==> src/rtl/ccr_unit_pkg.sv <==
`default_nettype none
// ============================================================================
//  Module      : ccr_unit_pkg
//  Description : Shared constants for the condition-code register unit:
//                flag bit positions and jump-condition encodings.
//  Revision    : 1.0 - initial release
// ============================================================================
package ccr_unit_pkg;

    localparam int CCR_W  = 3;

    // Bit positions of the flags inside the 3-bit CCR word
    localparam int FLAG_Z = 0;
    localparam int FLAG_N = 1;
    localparam int FLAG_C = 2;

    // Jump-condition field encodings
    typedef enum logic [1:0] {
        JC_Z      = 2'd0,
        JC_N      = 2'd1,
        JC_C      = 2'd2,
        JC_ALWAYS = 2'd3
    } jcond_e;

endpackage
`default_nettype wire

==> src/rtl/ccr_stack.sv <==
`default_nettype none
// ============================================================================
//  Module      : ccr_stack
//  Description : Small LIFO for saved CCR words. Push when full and pop when
//                empty are ignored (the parent flags those as errors).
//                Simultaneous push and pop replaces the top entry.
//  Revision    : 1.0 - initial release
// ============================================================================
module ccr_stack #(
    parameter int DEPTH = 2,
    parameter int WIDTH = 3
) (
    input  logic             clk,
    input  logic             rst,
    input  logic             push,
    input  logic             pop,
    input  logic [WIDTH-1:0] din,
    output logic [WIDTH-1:0] top,
    output logic             full,
    output logic             empty
);

    localparam int CW = $clog2(DEPTH + 1);

    logic [CW-1:0]    r_count;
    logic [WIDTH-1:0] r_mem [DEPTH];

    assign full  = (r_count == CW'(DEPTH));
    assign empty = (r_count == '0);

    // Occupancy counter: only a lone push or a lone pop changes the depth
    always_ff @(posedge clk) begin
        if (rst) begin
            r_count <= '0;
        end else if (push && !pop && !full) begin
            r_count <= r_count + CW'(1);
        end else if (pop && !push && !empty) begin
            r_count <= r_count - CW'(1);
        end
    end

    for (genvar i = 0; i < DEPTH; i++) begin : g_slot
        // Slot i takes a lone push into the next free slot, or a replace of the current top
        always_ff @(posedge clk) begin
            if (rst) begin
                r_mem[i] <= '0;
            end else if (push && !pop && (r_count == CW'(i))) begin
                r_mem[i] <= din;
            end else if (push && pop && (r_count == CW'(i + 1))) begin
                r_mem[i] <= din;
            end
        end
    end

    // Top-of-stack mux; reads as zero while empty
    always_comb begin
        top = '0;
        for (int i = 0; i < DEPTH; i++) begin
            if (r_count == CW'(i + 1)) begin
                top = r_mem[i];
            end
        end
    end

endmodule
`default_nettype wire

==> src/rtl/ccr_unit.sv <==
`default_nettype none
// ============================================================================
//  Module      : ccr_unit
//  Description : Condition-code register (Z/N/C). Applies ALU flag updates,
//                set/clear-carry, consumes flags on taken conditional jumps,
//                and saves/restores the flags on interrupt entry and RTI.
//  Revision    : 1.0 - initial release
// ============================================================================
module ccr_unit
    import ccr_unit_pkg::*;
#(
    parameter int STACK_DEPTH = 2
) (
    input  logic             clk,
    input  logic             rst,
    input  logic [CCR_W-1:0] alu_ccr,
    input  logic             alu_we,
    input  logic [CCR_W-1:0] alu_mask,
    input  logic             setc,
    input  logic             clrc,
    input  logic             jmp_valid,
    input  logic [1:0]       jmp_cond,
    input  logic             int_save,
    input  logic             rti_restore,
    output logic [CCR_W-1:0] ccr,
    output logic             jmp_taken,
    output logic             stack_err
);

    logic [CCR_W-1:0] r_ccr;
    logic             r_err;

    logic             w_taken;
    logic [CCR_W-1:0] w_consume;
    logic [CCR_W-1:0] w_work;
    logic [CCR_W-1:0] w_top;
    logic [CCR_W-1:0] w_push_data;
    logic             w_full;
    logic             w_empty;

    // Jump resolution against the registered flags; a taken conditional jump consumes its flag
    always_comb begin
        w_taken   = 1'b0;
        w_consume = '0;
        if (jmp_valid) begin
            case (jmp_cond)
                JC_Z: begin
                    w_taken           = r_ccr[FLAG_Z];
                    w_consume[FLAG_Z] = r_ccr[FLAG_Z];
                end
                JC_N: begin
                    w_taken           = r_ccr[FLAG_N];
                    w_consume[FLAG_N] = r_ccr[FLAG_N];
                end
                JC_C: begin
                    w_taken           = r_ccr[FLAG_C];
                    w_consume[FLAG_C] = r_ccr[FLAG_C];
                end
                default: begin
                    w_taken = 1'b1;
                end
            endcase
        end
    end

    // Working copy: jump consume, then masked ALU write, then set/clear carry (clear wins)
    always_comb begin
        w_work = r_ccr & ~w_consume;
        if (alu_we) begin
            w_work = (w_work & ~alu_mask) | (alu_ccr & alu_mask);
        end
        if (setc) begin
            w_work[FLAG_C] = 1'b1;
        end
        if (clrc) begin
            w_work[FLAG_C] = 1'b0;
        end
    end

    // Push+pop together rewrites the top with itself, so the stack is left intact
    assign w_push_data = rti_restore ? w_top : w_work;

    ccr_stack #(
        .DEPTH (STACK_DEPTH),
        .WIDTH (CCR_W)
    ) u_stack (
        .clk   (clk),
        .rst   (rst),
        .push  (int_save),
        .pop   (rti_restore),
        .din   (w_push_data),
        .top   (w_top),
        .full  (w_full),
        .empty (w_empty)
    );

    // Flag register and sticky stack-error; restore overrides all normal updates
    always_ff @(posedge clk) begin
        if (rst) begin
            r_ccr <= '0;
            r_err <= 1'b0;
        end else if (rti_restore && int_save) begin
            r_ccr <= w_top;
        end else if (rti_restore) begin
            if (w_empty) begin
                r_ccr <= '0;
                r_err <= 1'b1;
            end else begin
                r_ccr <= w_top;
            end
        end else begin
            r_ccr <= w_work;
            if (int_save && w_full) begin
                r_err <= 1'b1;
            end
        end
    end

    assign ccr       = r_ccr;
    assign jmp_taken = w_taken;
    assign stack_err = r_err;

endmodule
`default_nettype wire
==> config.mk <==
export PLATFORM = asap7
export DESIGN_NAME = ccr_unit
export DESIGN_NICKNAME = d
export VERILOG_FILES = /design/src/rtl/ccr_unit_pkg.sv /design/src/rtl/ccr_stack.sv /design/src/rtl/ccr_unit.sv
export SDC_FILE = /design/constraint.sdc
export NUM_CORES = 1
export LEC_CHECK = 0
export BUFFER_PORTS_ARGS = -buffer_cell BUFx2_ASAP7_75t_R
export CAP_MARGIN = 10
export CELL_PAD_IN_SITES_DETAIL_PLACEMENT = 0
export CELL_PAD_IN_SITES_GLOBAL_PLACEMENT = 1
export CORE_UTILIZATION = 40
export CORNER = BC
export CTS_BUF_LIST = BUFx4_ASAP7_75t_R
export DETAILED_ROUTE_END_ITERATION = 7
export HOLD_SLACK_MARGIN = 5.0
export PLACE_DENSITY_LB_ADDON = 0.1
export SLEW_MARGIN = 20
export SYNTH_ARGS = -nofsm -noshare
export SYNTH_HDL_FRONTEND = slang
export SYNTH_SLANG_ARGS = --single-unit
==> constraint.sdc <==
# times in ps, capacitances in fF
create_clock -name clk -period 370 [get_ports clk]
set_input_delay 18.5 -clock clk [delete_from_list [all_inputs] [get_ports clk]]
set_output_delay 18.5 -clock clk [all_outputs]
set_load 1 [all_outputs]
==> results.toml, run 1 <==
[floorplanning]
die_y_um = 7.175
design.core.area_um2 = 24.93
ioPinCount = 21
die-area_um2 = 51.48
row_count = 18
die-width_um = 7.175
initial_core_util_pct = 42.98

[synthesis]
synth.distinct_cells = 25
syn_area_per_cell_um2 = 0.1232
synth_fp_nets = 103
synth-xor-area-share_pct = 1.633
synth.yosys.seq_area_share_pct = 32.65
syn_area_um2 = 10.72
yosys_warnings = 1
synth_fa_ha_area_share_pct = 0
synth-simple-area-share_pct = 30.48
synth_compound_area_share_pct = 25.44
synth_seq_cells = 12
synth_comb_area_leader = "simple AND/OR/NAND/NOR gates"
syn_inst = 87

[grt]
overflow = 0
track_usage_pct = 5.381
grt_pass1_vias = 815
grt_pass1_wl_um = 354
grt_max_degree = 13

[clock_network]
ctsHtreeMaxLevel = 1
cts_sinks = 12
clk_pin_slew_ps = 12
cts_setup_buffers = 0
clock_latency_ps = 36
numCtsBuffers = 3
max-clock-path-buffers = 2
clockRootBuffer = "BUFx4"
cts_tree = "built"

[sta]
period_minus_slack_ps = 162.2
worstMarginPinSlew_ps = 76.60
finalSetupViolations = 0
fmax_mhz = 6166
grt_setup_unrepaired = "false"
setup_tns_ps = 0
finClkSkew_ps = 1.171
slew_viol_final = 0
hold_viol = 0
slew-limit-headroom_pct = 76.06
period_share_pct = 43.83

[worst_setup_path]
worstPathRequired_ps = 352
slowest_delay_ps = 39
crit_fanout = 2
worst_setup_path_start_kind = "register"
crit_chain = "INVx1, OR3x1, OA211x2, BUFx2"
end_kind = "primary output"
critPathArrivalTime_ps = 144
slowest_stage = "DFFHQNx1"
critPathKind = "reg2out"

[drt]
wl_per_cell_um = 1.483
vias = 812
routed_via_density = 5.678
ant_nets = 0
wl_m4_um = 23
first_pass_iters = 3
drc = 0
m2_length_um = 87
totalWireLength_um = 212
m3_length_um = 93
drtIter0Drc = 11

[pwr]
powerDensity_nw_per_um2 = 8684
p_leak_nw = 7.669
peakVddDrop_uv = 2868
p_total_mw = 0.1141

[status]
status = "finished clean"

[placed_design]
gp_routability_congestion = 0.4926
dp_cells = 139
portBuffers = 20
dp_hpwl_um = 168.1

[final_layout]
final_nets = 125
diodes = 0
area_growth_pct = 22.59
drive_gt1_share_pct = 39.25
final_cells = 143

[min_path]
hold_class = "in2reg"

[job]
maxCapViolCount = 0
==> per-stage QoR <==
| step | util, % | area, µm² | worst slack [ps] | hold slack (ps) |
|---|---|---|---|---|
| floorplan | - | 10.72 | 233.5 | 29.65 |
| finish | 52.69 | 13.14 | 207.8 | 9.532 |
| global placement | 51.17 | 12.76 | 208.8 | 34.55 |
| detailed placement | 51.17 | 12.76 | 209.5 | 34.64 |
| global route | 52.69 | 13.14 | 203.5 | 10.70 |
| CTS | 52.69 | 13.14 | 206.8 | 9.550 |
==> synthesized netlist by cell type <==
| cell type | number | area [µm²] |
|---|---|---|
| DFFHQNx1 | 12 | 3.499 |
| OR3x1 | 10 | 0.8748 |
| INVx1 | 9 | 0.3937 |
| AND3x1 | 7 | 0.6124 |
| NOR2x1 | 6 | 0.5249 |
| OAI22x1 | 6 | 0.8748 |
| AND2x2 | 5 | 0.4374 |
| AO21x1 | 5 | 0.4374 |
| OA21x2 | 4 | 0.4082 |
| NAND2x1 | 3 | 0.2624 |
| AO221x1 | 2 | 0.2916 |
| AO32x2 | 2 | 0.2624 |
| BUFx3 | 2 | 0.1750 |
| BUFx6f | 2 | 0.2916 |
| OR2x2 | 2 | 0.1750 |
| AND4x1 | 1 | 0.1021 |
| AO21x2 | 1 | 0.1021 |
| AOI21x1 | 1 | 0.1166 |
| INVx4 | 1 | 0.08748 |
| INVx5 | 1 | 0.1021 |
| OA211x2 | 1 | 0.1166 |
| OAI21x1 | 1 | 0.1166 |
| OR2x6 | 1 | 0.1750 |
| OR4x1 | 1 | 0.1021 |
| XOR2x1 | 1 | 0.1750 |
==> layout by cell type, fill, tap and decap left out, types with 2 or more instances in the layout <==
cell / synthesis / layout
AO221x1: 2 / 2
OA21x2: 4 / 4
NOR2x1: 6 / 6
NAND2x1: 3 / 3
BUFx2: 0 / 21
AO32x2: 2 / 2
DFFHQNx1: 12 / 12
INVx1: 9 / 9
AND2x2: 5 / 5
OAI22x1: 6 / 6
OR3x1: 10 / 10
OR2x2: 2 / 2
AO21x1: 5 / 5
BUFx4: 0 / 3
AND3x1: 7 / 7
==> power breakdown <==
group / internal (mW) / leakage, nW / switching (mW)
Sequential: 0.0516 / 1.96 / 0.00240
Clock: 0.0194 / 0.228 / 0.0157
Combinational: 0.0130 / 5.48 / 0.0120
Total: 0.0840 / 7.67 / 0.0301
==> critical path, delay by kind of cell, from the launching register on <==
kind | cells | cell delay, ps
compound gates | 1 | 25
flops | 1 | 39
buf+inv | 2 | 24
simple gates | 1 | 19
==> area by class of cell <==
cell class | count | area [µm²]
flip-flops and latches | 12 | 3.499
well taps | 36 | 1.050
repair buffers | 21 | 1.531
clock buffers | 3 | 0.3062
multi-input cells | 60 | 6.167
inverters | 11 | 0.5832
fillers | 140 | 11.80
==> flip-flops by register name, indices dropped and copies added (netlist names) <==
signal           count
ccr                  3
u_stack.r_count      2
u_stack.r_mem        6
stack_err            1
==> logic make-up (layout without fill, tap and decap cells) <==
logic type      Yosys count  count (layout)
xor+xnor                  1               1
buf+inv                  15              35
flops                    12              12
simple gates             36              36
compound gates           23              23
==> per-layer routing <==
metal	share of wire [%]	vias up	track usage, %
M1	-	343	-
M2	41	414	12.66
M3	44	43	9.811
M4	11	12	2.151
M5	3.3	0	1.775
M6	0	0	0
M7	0	-	0
==> path summary, 6_finish.rpt <==
path | slack [ps] | to | cells after the start | from
setup / recovery | 208 | jmp_taken | 4 | ccr[2]$_SDFF_PP0_
hold / removal | 10 | u_stack.r_count[0]$_SDFFE_PP0P_ | 3 | rst
setup reg to reg | 209 | u_stack.r_mem[1][0]$_SDFFCE_PN0P_ | 5 | u_stack.r_count[0]$_SDFFE_PP0P_
hold reg to reg | 35 | u_stack.r_mem[0][1]$_DFFE_PP_ | 1 | u_stack.r_mem[0][1]$_DFFE_PP_
==> repair_timing <==
action / in CTS / in global routing
hold endpoints to repair: 4 / 0
resized for setup: 0 / 0
hold buffers: 1 / 0
Note: power is estimated with default switching activity, not from simulation.
==> run 2, diff against run 1 <==
CORE_UTILIZATION = 38   (was 40)
clock period = 145 ps   (was 370 ps; I/O delays follow)
==> results.toml, run 2 (synthesis gave the netlist of run 1 again) <==
[status]
status = "finished with violations"
failed_checks = "setup timing"

[worst_setup_path]
worst_setup_path_start_kind = "register"
end_kind = "primary output"
ff2ff_setup_slack_ps = 2
slowest_delay_ps = 39
setup.worst_path.end = "jmp_taken"
r2r_end = "u_stack.r_mem[1][2]$_SDFFCE_PN0P_"
crit_start = "ccr[2]$_SDFF_PP0_"
r2r_cells = 6
slowest_stage = "DFFHQNx1"
worstPathRequired_ps = 138
crit_buf_inv = 2
crit_fanout = 2
r2r_start = "u_stack.r_count[0]$_SDFFE_PP0P_"
critPathArrivalTime_ps = 143
cp_num_cells = 4
crit_chain = "INVx1, OR3x1, OA211x2, BUFx3"
cp_top_family = "flip-flops"
critPathKind = "reg2out"

[pwr]
power.internal_mw = 0.2202
p_leak_nw = 8.726
clkPwrFrac_pct = 32.1
powerDensity_nw_per_um2 = 21770
peakVddDrop_uv = 7916
switchingPower_mw = 0.08396
comb_power_share_pct = 23.6
seqPwrFrac_pct = 44.3
p_total_mw = 0.3041
swShare_pct = 27.61

[final_layout]
largest_reg_flops = 6
area_growth_pct = 30.34
utilization_pct = 51.98
most-common-layout-cells = "BUFx2 (22), DFFHQNx1 (12), OR3x1 (10)"
drive_gt1_share_pct = 43.48
layout_commonest_cell = "BUFx2"
diodes = 0
final_nets = 132
regMostFlops = "u_stack.r_mem"

[sta]
fmax_mhz = 6654
worst_slack_ps = -5.275
grt_setup_unrepaired = "true"
slew-limit-headroom_pct = 90.88
finalSetupViolations = 1
slew_viol_final = 0
hold_viol = 0
setup_tns_ps = -5.275
period_minus_slack_ps = 150.3
finClkSkew_ps = 1.589
period_share_pct = 103.6
worstMarginPinSlew_ps = 29.18

[floorplanning]
ioPinCount = 21
initial_core_util_pct = 39.88
row_count = 19
die-width_um = 7.310
die-area_um2 = 53.44
design.core.area_um2 = 26.87
die_y_um = 7.310

[min_path]
hold_class = "in2reg"
min_from = "rst"

[drt]
wl_per_cell_um = 1.418
wl_m4_um = 24
routed_via_density = 5.667
totalWireLength_um = 217
drc = 0
drtIter0Drc = 40
m3_length_um = 100
m2_length_um = 84
ant_nets = 0
first_pass_iters = 2
vias = 867

[grt]
grt_pass1_wl_um = 335
track_usage_pct = 5.113
grt_busiest_layer = "M2"
grt_max_degree = 11
grt_pass1_vias = 788
grt_util_m4_pct = 2.112
grt_use_m2_pct = 11.52
overflow = 0
grtUsagem3_pct = 9.371

[clock_network]
max-clock-path-buffers = 2
clockRootBuffer = "BUFx4"
cts_sinks = 12
ctsHtreeMaxLevel = 1
clk_pin_slew_ps = 13
numCtsBuffers = 3
clock_latency_ps = 37
cts_tree = "built"

[job]
maxCapViolCount = 0

[placed_design]
portBuffers = 20
gp_routability_congestion = 0.4645
dp_hpwl_um = 168.4
==> run 2: cell count changes in the layout (fill, tap and decap cells not counted) <==
cell    before  now
BUFx6f       0    2
BUFx2       21   22
INVx2        0    1
BUFx3        0    4
==> run 2: how the worst min path moves through the flow <==
stage	endpoint	slack, ps	depth (start not counted)
floorplan	u_stack.r_count[0]$_SDFFE_PP0P_	18	2
global placement	u_stack.r_count[0]$_SDFFE_PP0P_	25	2
detailed placement	u_stack.r_count[0]$_SDFFE_PP0P_	25	2
CTS	u_stack.r_mem[0][2]$_DFFE_PP_	6	4
global route	u_stack.r_mem[0][2]$_DFFE_PP_	7	4
finish	u_stack.r_mem[1][0]$_SDFFCE_PN0P_	7	4
==> run 2: layer usage <==
layer | part of all wire [%] | up-vias
M1 | - | 358
M7 | 0 | -
M2 | 39 | 447
M3 | 46 | 48
M4 | 11 | 14
M5 | 3.7 | 0
M6 | 0 | 0
==> run 2: final cells by class <==
cell class	count	area, µm²
Sequential cell	12	3.499
Clock buffer	3	0.3062
Clock inverter	1	0.05832
Tap cell	38	1.108
Timing Repair Buffer	28	2.245
Inverter	11	0.5832
Fill cell	160	12.90
Multi-Input combinational cell	60	6.167
==> run 2: worst min-delay path, stage by stage <==
cell and delay (ps):
BUFx2 10, BUFx2 15, OR2x6 17, OAI22x1 6
==> run 2: power by group through the flow <==
| stage | sequential, mW | clock [mW] | combinational [mW] |
|---|---|---|---|
| finish | 0.135 | 0.0976 | 0.0719 |
| global route | 0.135 | 0.102 | 0.0749 |
| CTS | 0.135 | 0.0987 | 0.0712 |
| detailed placement | 0.139 | 0 | 0.0687 |
| global placement | 0.139 | 0 | 0.0693 |
| floorplan | 0.138 | 0 | 0.0502 |
==> run 2: what timing repair did <==
| item | in CTS | in global routing |
|---|---|---|
| setup endpoints to repair | 1 | 6 |
| gates resized for setup | 1 | 0 |
| setup buffers | 0 | 2 |
| hold endpoints to repair | 7 | 0 |
| pin swaps | 0 | 1 |
| hold buffers | 3 | 0 |
==> run 2: through the flow <==
stage | setup WS (ps) | hold WS [ps] | instances | cell area (µm²)
finish | -5.275 | 6.931 | 153 | 13.97
global route | -9.303 | 6.659 | 153 | 13.97
CTS | -5.947 | 6.442 | 151 | 13.79
detailed placement | 3.669 | 25.14 | 144 | 13.19
global placement | 3.912 | 25.49 | 144 | 13.19
floorplan | 8.488 | 18.40 | 87 | 10.72
==> run 3, diff against run 2 <==
ABC_AREA = 1   (was not set)
CORE_UTILIZATION = 40   (was 38)
==> results.toml, run 3 <==
[worst_setup_path]
r2r_cells = 6
end_kind = "primary output"
worst_setup_path_start_kind = "register"
cp_num_cells = 5
critPathArrivalTime_ps = 137
slowest_stage = "DFFHQNx1"
crit_chain = "INVx1, NAND2x1, OA21x2, OAI21x1, BUFx3"
r2r_end = "u_stack.r_mem[0][2]$_DFFE_PP_"
r2r_start = "u_stack.r_count[1]$_SDFFE_PP0P_"
worstPathRequired_ps = 138
cp_top_family = "flip-flops"
crit_fanout = 2
slowest_delay_ps = 40
critPathKind = "reg2out"
ff2ff_setup_slack_ps = 2
crit_buf_inv = 2

[synthesis]
syn_area_um2 = 13.94
synth.most_common_cell = "NAND2x1"
syn_area_per_cell_um2 = 0.1212
synth.distinct_cells = 22
synth_area_leaders = "DFFHQNx1 (25%), NAND2x1 (12%), OAI21x1 (11%), AOI21x1 (10%), NAND3x1 (5.8%)"
synth.yosys.seq_area_share_pct = 25.10
synth.top_cell.area_share_pct = 25.10
async_flop_share_pct = 0
synthTopCellsByCount = "NAND2x1 (19), INVx1 (15), OAI21x1 (13)"
yosys_warnings = 1
syn_inst = 115
synthFlopType = "DFFHQNx1"
synth_area_leader_cell = "DFFHQNx1"
synth_seq_cells = 12
synth_fp_nets = 131

[sta]
hold_slack_ps = 4.711
hold_viol = 0
period_share_pct = 99.81
slew_viol_final = 0
fmax_mhz = 6910
period_minus_slack_ps = 144.7
worstMarginPinSlew_ps = 53.62
finClkSkew_ps = 1.489
finalSetupViolations = 0
grt_setup_unrepaired = "true"
slew-limit-headroom_pct = 83.25

[floorplanning]
die-area_um2 = 62.46
die-width_um = 7.903
initial_core_util_pct = 42.15
ioPinCount = 21
die_y_um = 7.903
row_count = 21
design.core.area_um2 = 33.07

[final_layout]
regMostFlops = "u_stack.r_mem"
area_growth_pct = 29.61
drive_gt1_share_pct = 43.51
final_nets = 171
multiInputGateArea_um2 = 8.806
stdcell_area_um2 = 18.06
diodes = 0
largest_reg_flops = 6
most-common-layout-cells = "BUFx2 (27), NAND2x1 (19), INVx1 (15)"
layout_commonest_cell = "BUFx2"
n_fill_cell = 211
seq_area_um2 = 3.514
final_cells = 196

[grt]
grt_max_degree = 9
overflow = 0
track_usage_pct = 5.366
grt_pass1_vias = 1052
grt_pass1_wl_um = 422

[clock_network]
cts_sinks = 12
ctsHtreeMaxLevel = 1
numCtsBuffers = 3
clk_pin_slew_ps = 13
max-clock-path-buffers = 2
cts_tree = "built"
clockRootBuffer = "BUFx4"
clock_latency_ps = 37

[min_path]
min_to = "u_stack.r_mem[1][2]$_SDFFCE_PN0P_"
hold_depth = 5
min_from = "alu_ccr[2]"
hold_class = "in2reg"

[pwr]
p_leak_nw = 11.19
peakVddDrop_uv = 7376
powerDensity_nw_per_um2 = 18990

[drt]
vias = 988
totalWireLength_um = 238
first_pass_iters = 2
wl_per_cell_um = 1.214
routed_via_density = 5.041
drtIter0Drc = 2
drc = 0
ant_nets = 0

[placed_design]
gp_routability_congestion = 0.4633
placed_area_um2 = 16.78
dp_cells = 181
dp_hpwl_um = 207.7
portBuffers = 20

[status]
status = "finished clean"

[job]
maxCapViolCount = 0
## run 3: worst min-delay path: stages
cell and delay [ps]:
BUFx2 11, AOI21x1 8, AOI21x1 11, OAI21x1 9, NAND2x1 5
## run 3: cell type report
type                       count  area share [%]
clock buffer                   3           1.695
clock inverter                 1          0.3228
inverter                      21           6.457
multi-input combinational     79           48.75
sequential                    12           19.45
tap                           42           6.780
timing repair buffer          38           16.55
## run 3: power breakdown
| part | internal, mW | switching [mW] | leakage [nW] |
|---|---|---|---|
| combinational | 0.0459 | 0.0623 | 8.93 |
| sequential | 0.133 | 0.00447 | 2.01 |
| clock | 0.0516 | 0.0456 | 0.261 |
| total | 0.231 | 0.112 | 11.2 |
## run 3: logic make-up (layout without fill, tap and decap cells)
kind of cell / after synthesis / in the layout / synth area share [%]
AND/OR/NAND/NOR: 47 / 47 / 36.40
AO/OA/AOI/OAI: 32 / 32 / 26.36
flip-flops: 12 / 12 / 25.10
buffers and inverters: 24 / 63 / 12.13
## run 3: how the worst max path moves through the flow
| stage | from | end | slack (ps) |
|---|---|---|---|
| global route | ccr[0]$_SDFF_PP0_ | jmp_taken | -4 |
| CTS | ccr[0]$_SDFF_PP0_ | jmp_taken | 0.6 |
| global placement | u_stack.r_count[1]$_SDFFE_PP0P_ | u_stack.r_mem[0][2]$_DFFE_PP_ | -1 |
| finish | ccr[0]$_SDFF_PP0_ | jmp_taken | 0.3 |
| floorplan | u_stack.r_count[1]$_SDFFE_PP0P_ | u_stack.r_mem[0][2]$_DFFE_PP_ | -2 |
| detailed placement | u_stack.r_count[1]$_SDFFE_PP0P_ | u_stack.r_mem[0][2]$_DFFE_PP_ | -2 |
## run 3: what timing repair did
| action | in CTS | in global routing |
|---|---|---|
| setup endpoints to repair | 1 | 4 |
| pin swaps | 2 | 7 |
| hold buffers | 8 | 0 |
| gates resized for setup | 1 | 1 |
| setup buffers | 3 | 0 |
| hold endpoints to repair | 10 | 0 |
## run 3: routing by layer
layer  vias to the layer above  GRT usage, %  wire, µm
M1                         439             -         -
M2                         508         11.94        98
M5                           0         1.571         7
M3                          28         10.99       113
M6                           0             0         0
M4                          13         1.584        19
M7                           -             0         0
## run 3: metrics by stage
step	TNS, ps	total power [mW]	worst slack, ps	utilization (%)
6_report	0	0.3431	0.2794	54.63
4_1_cts	0	0.3433	0.6469	54.45
3_3_place_gp	-1.065	0.2420	-1.065	50.75
3_5_place_dp	-3.141	0.2424	-2.353	50.75
2_1_floorplan	-1.818	0.2163	-1.818	-
5_1_grt	-6.760	0.3522	-4.184	54.63
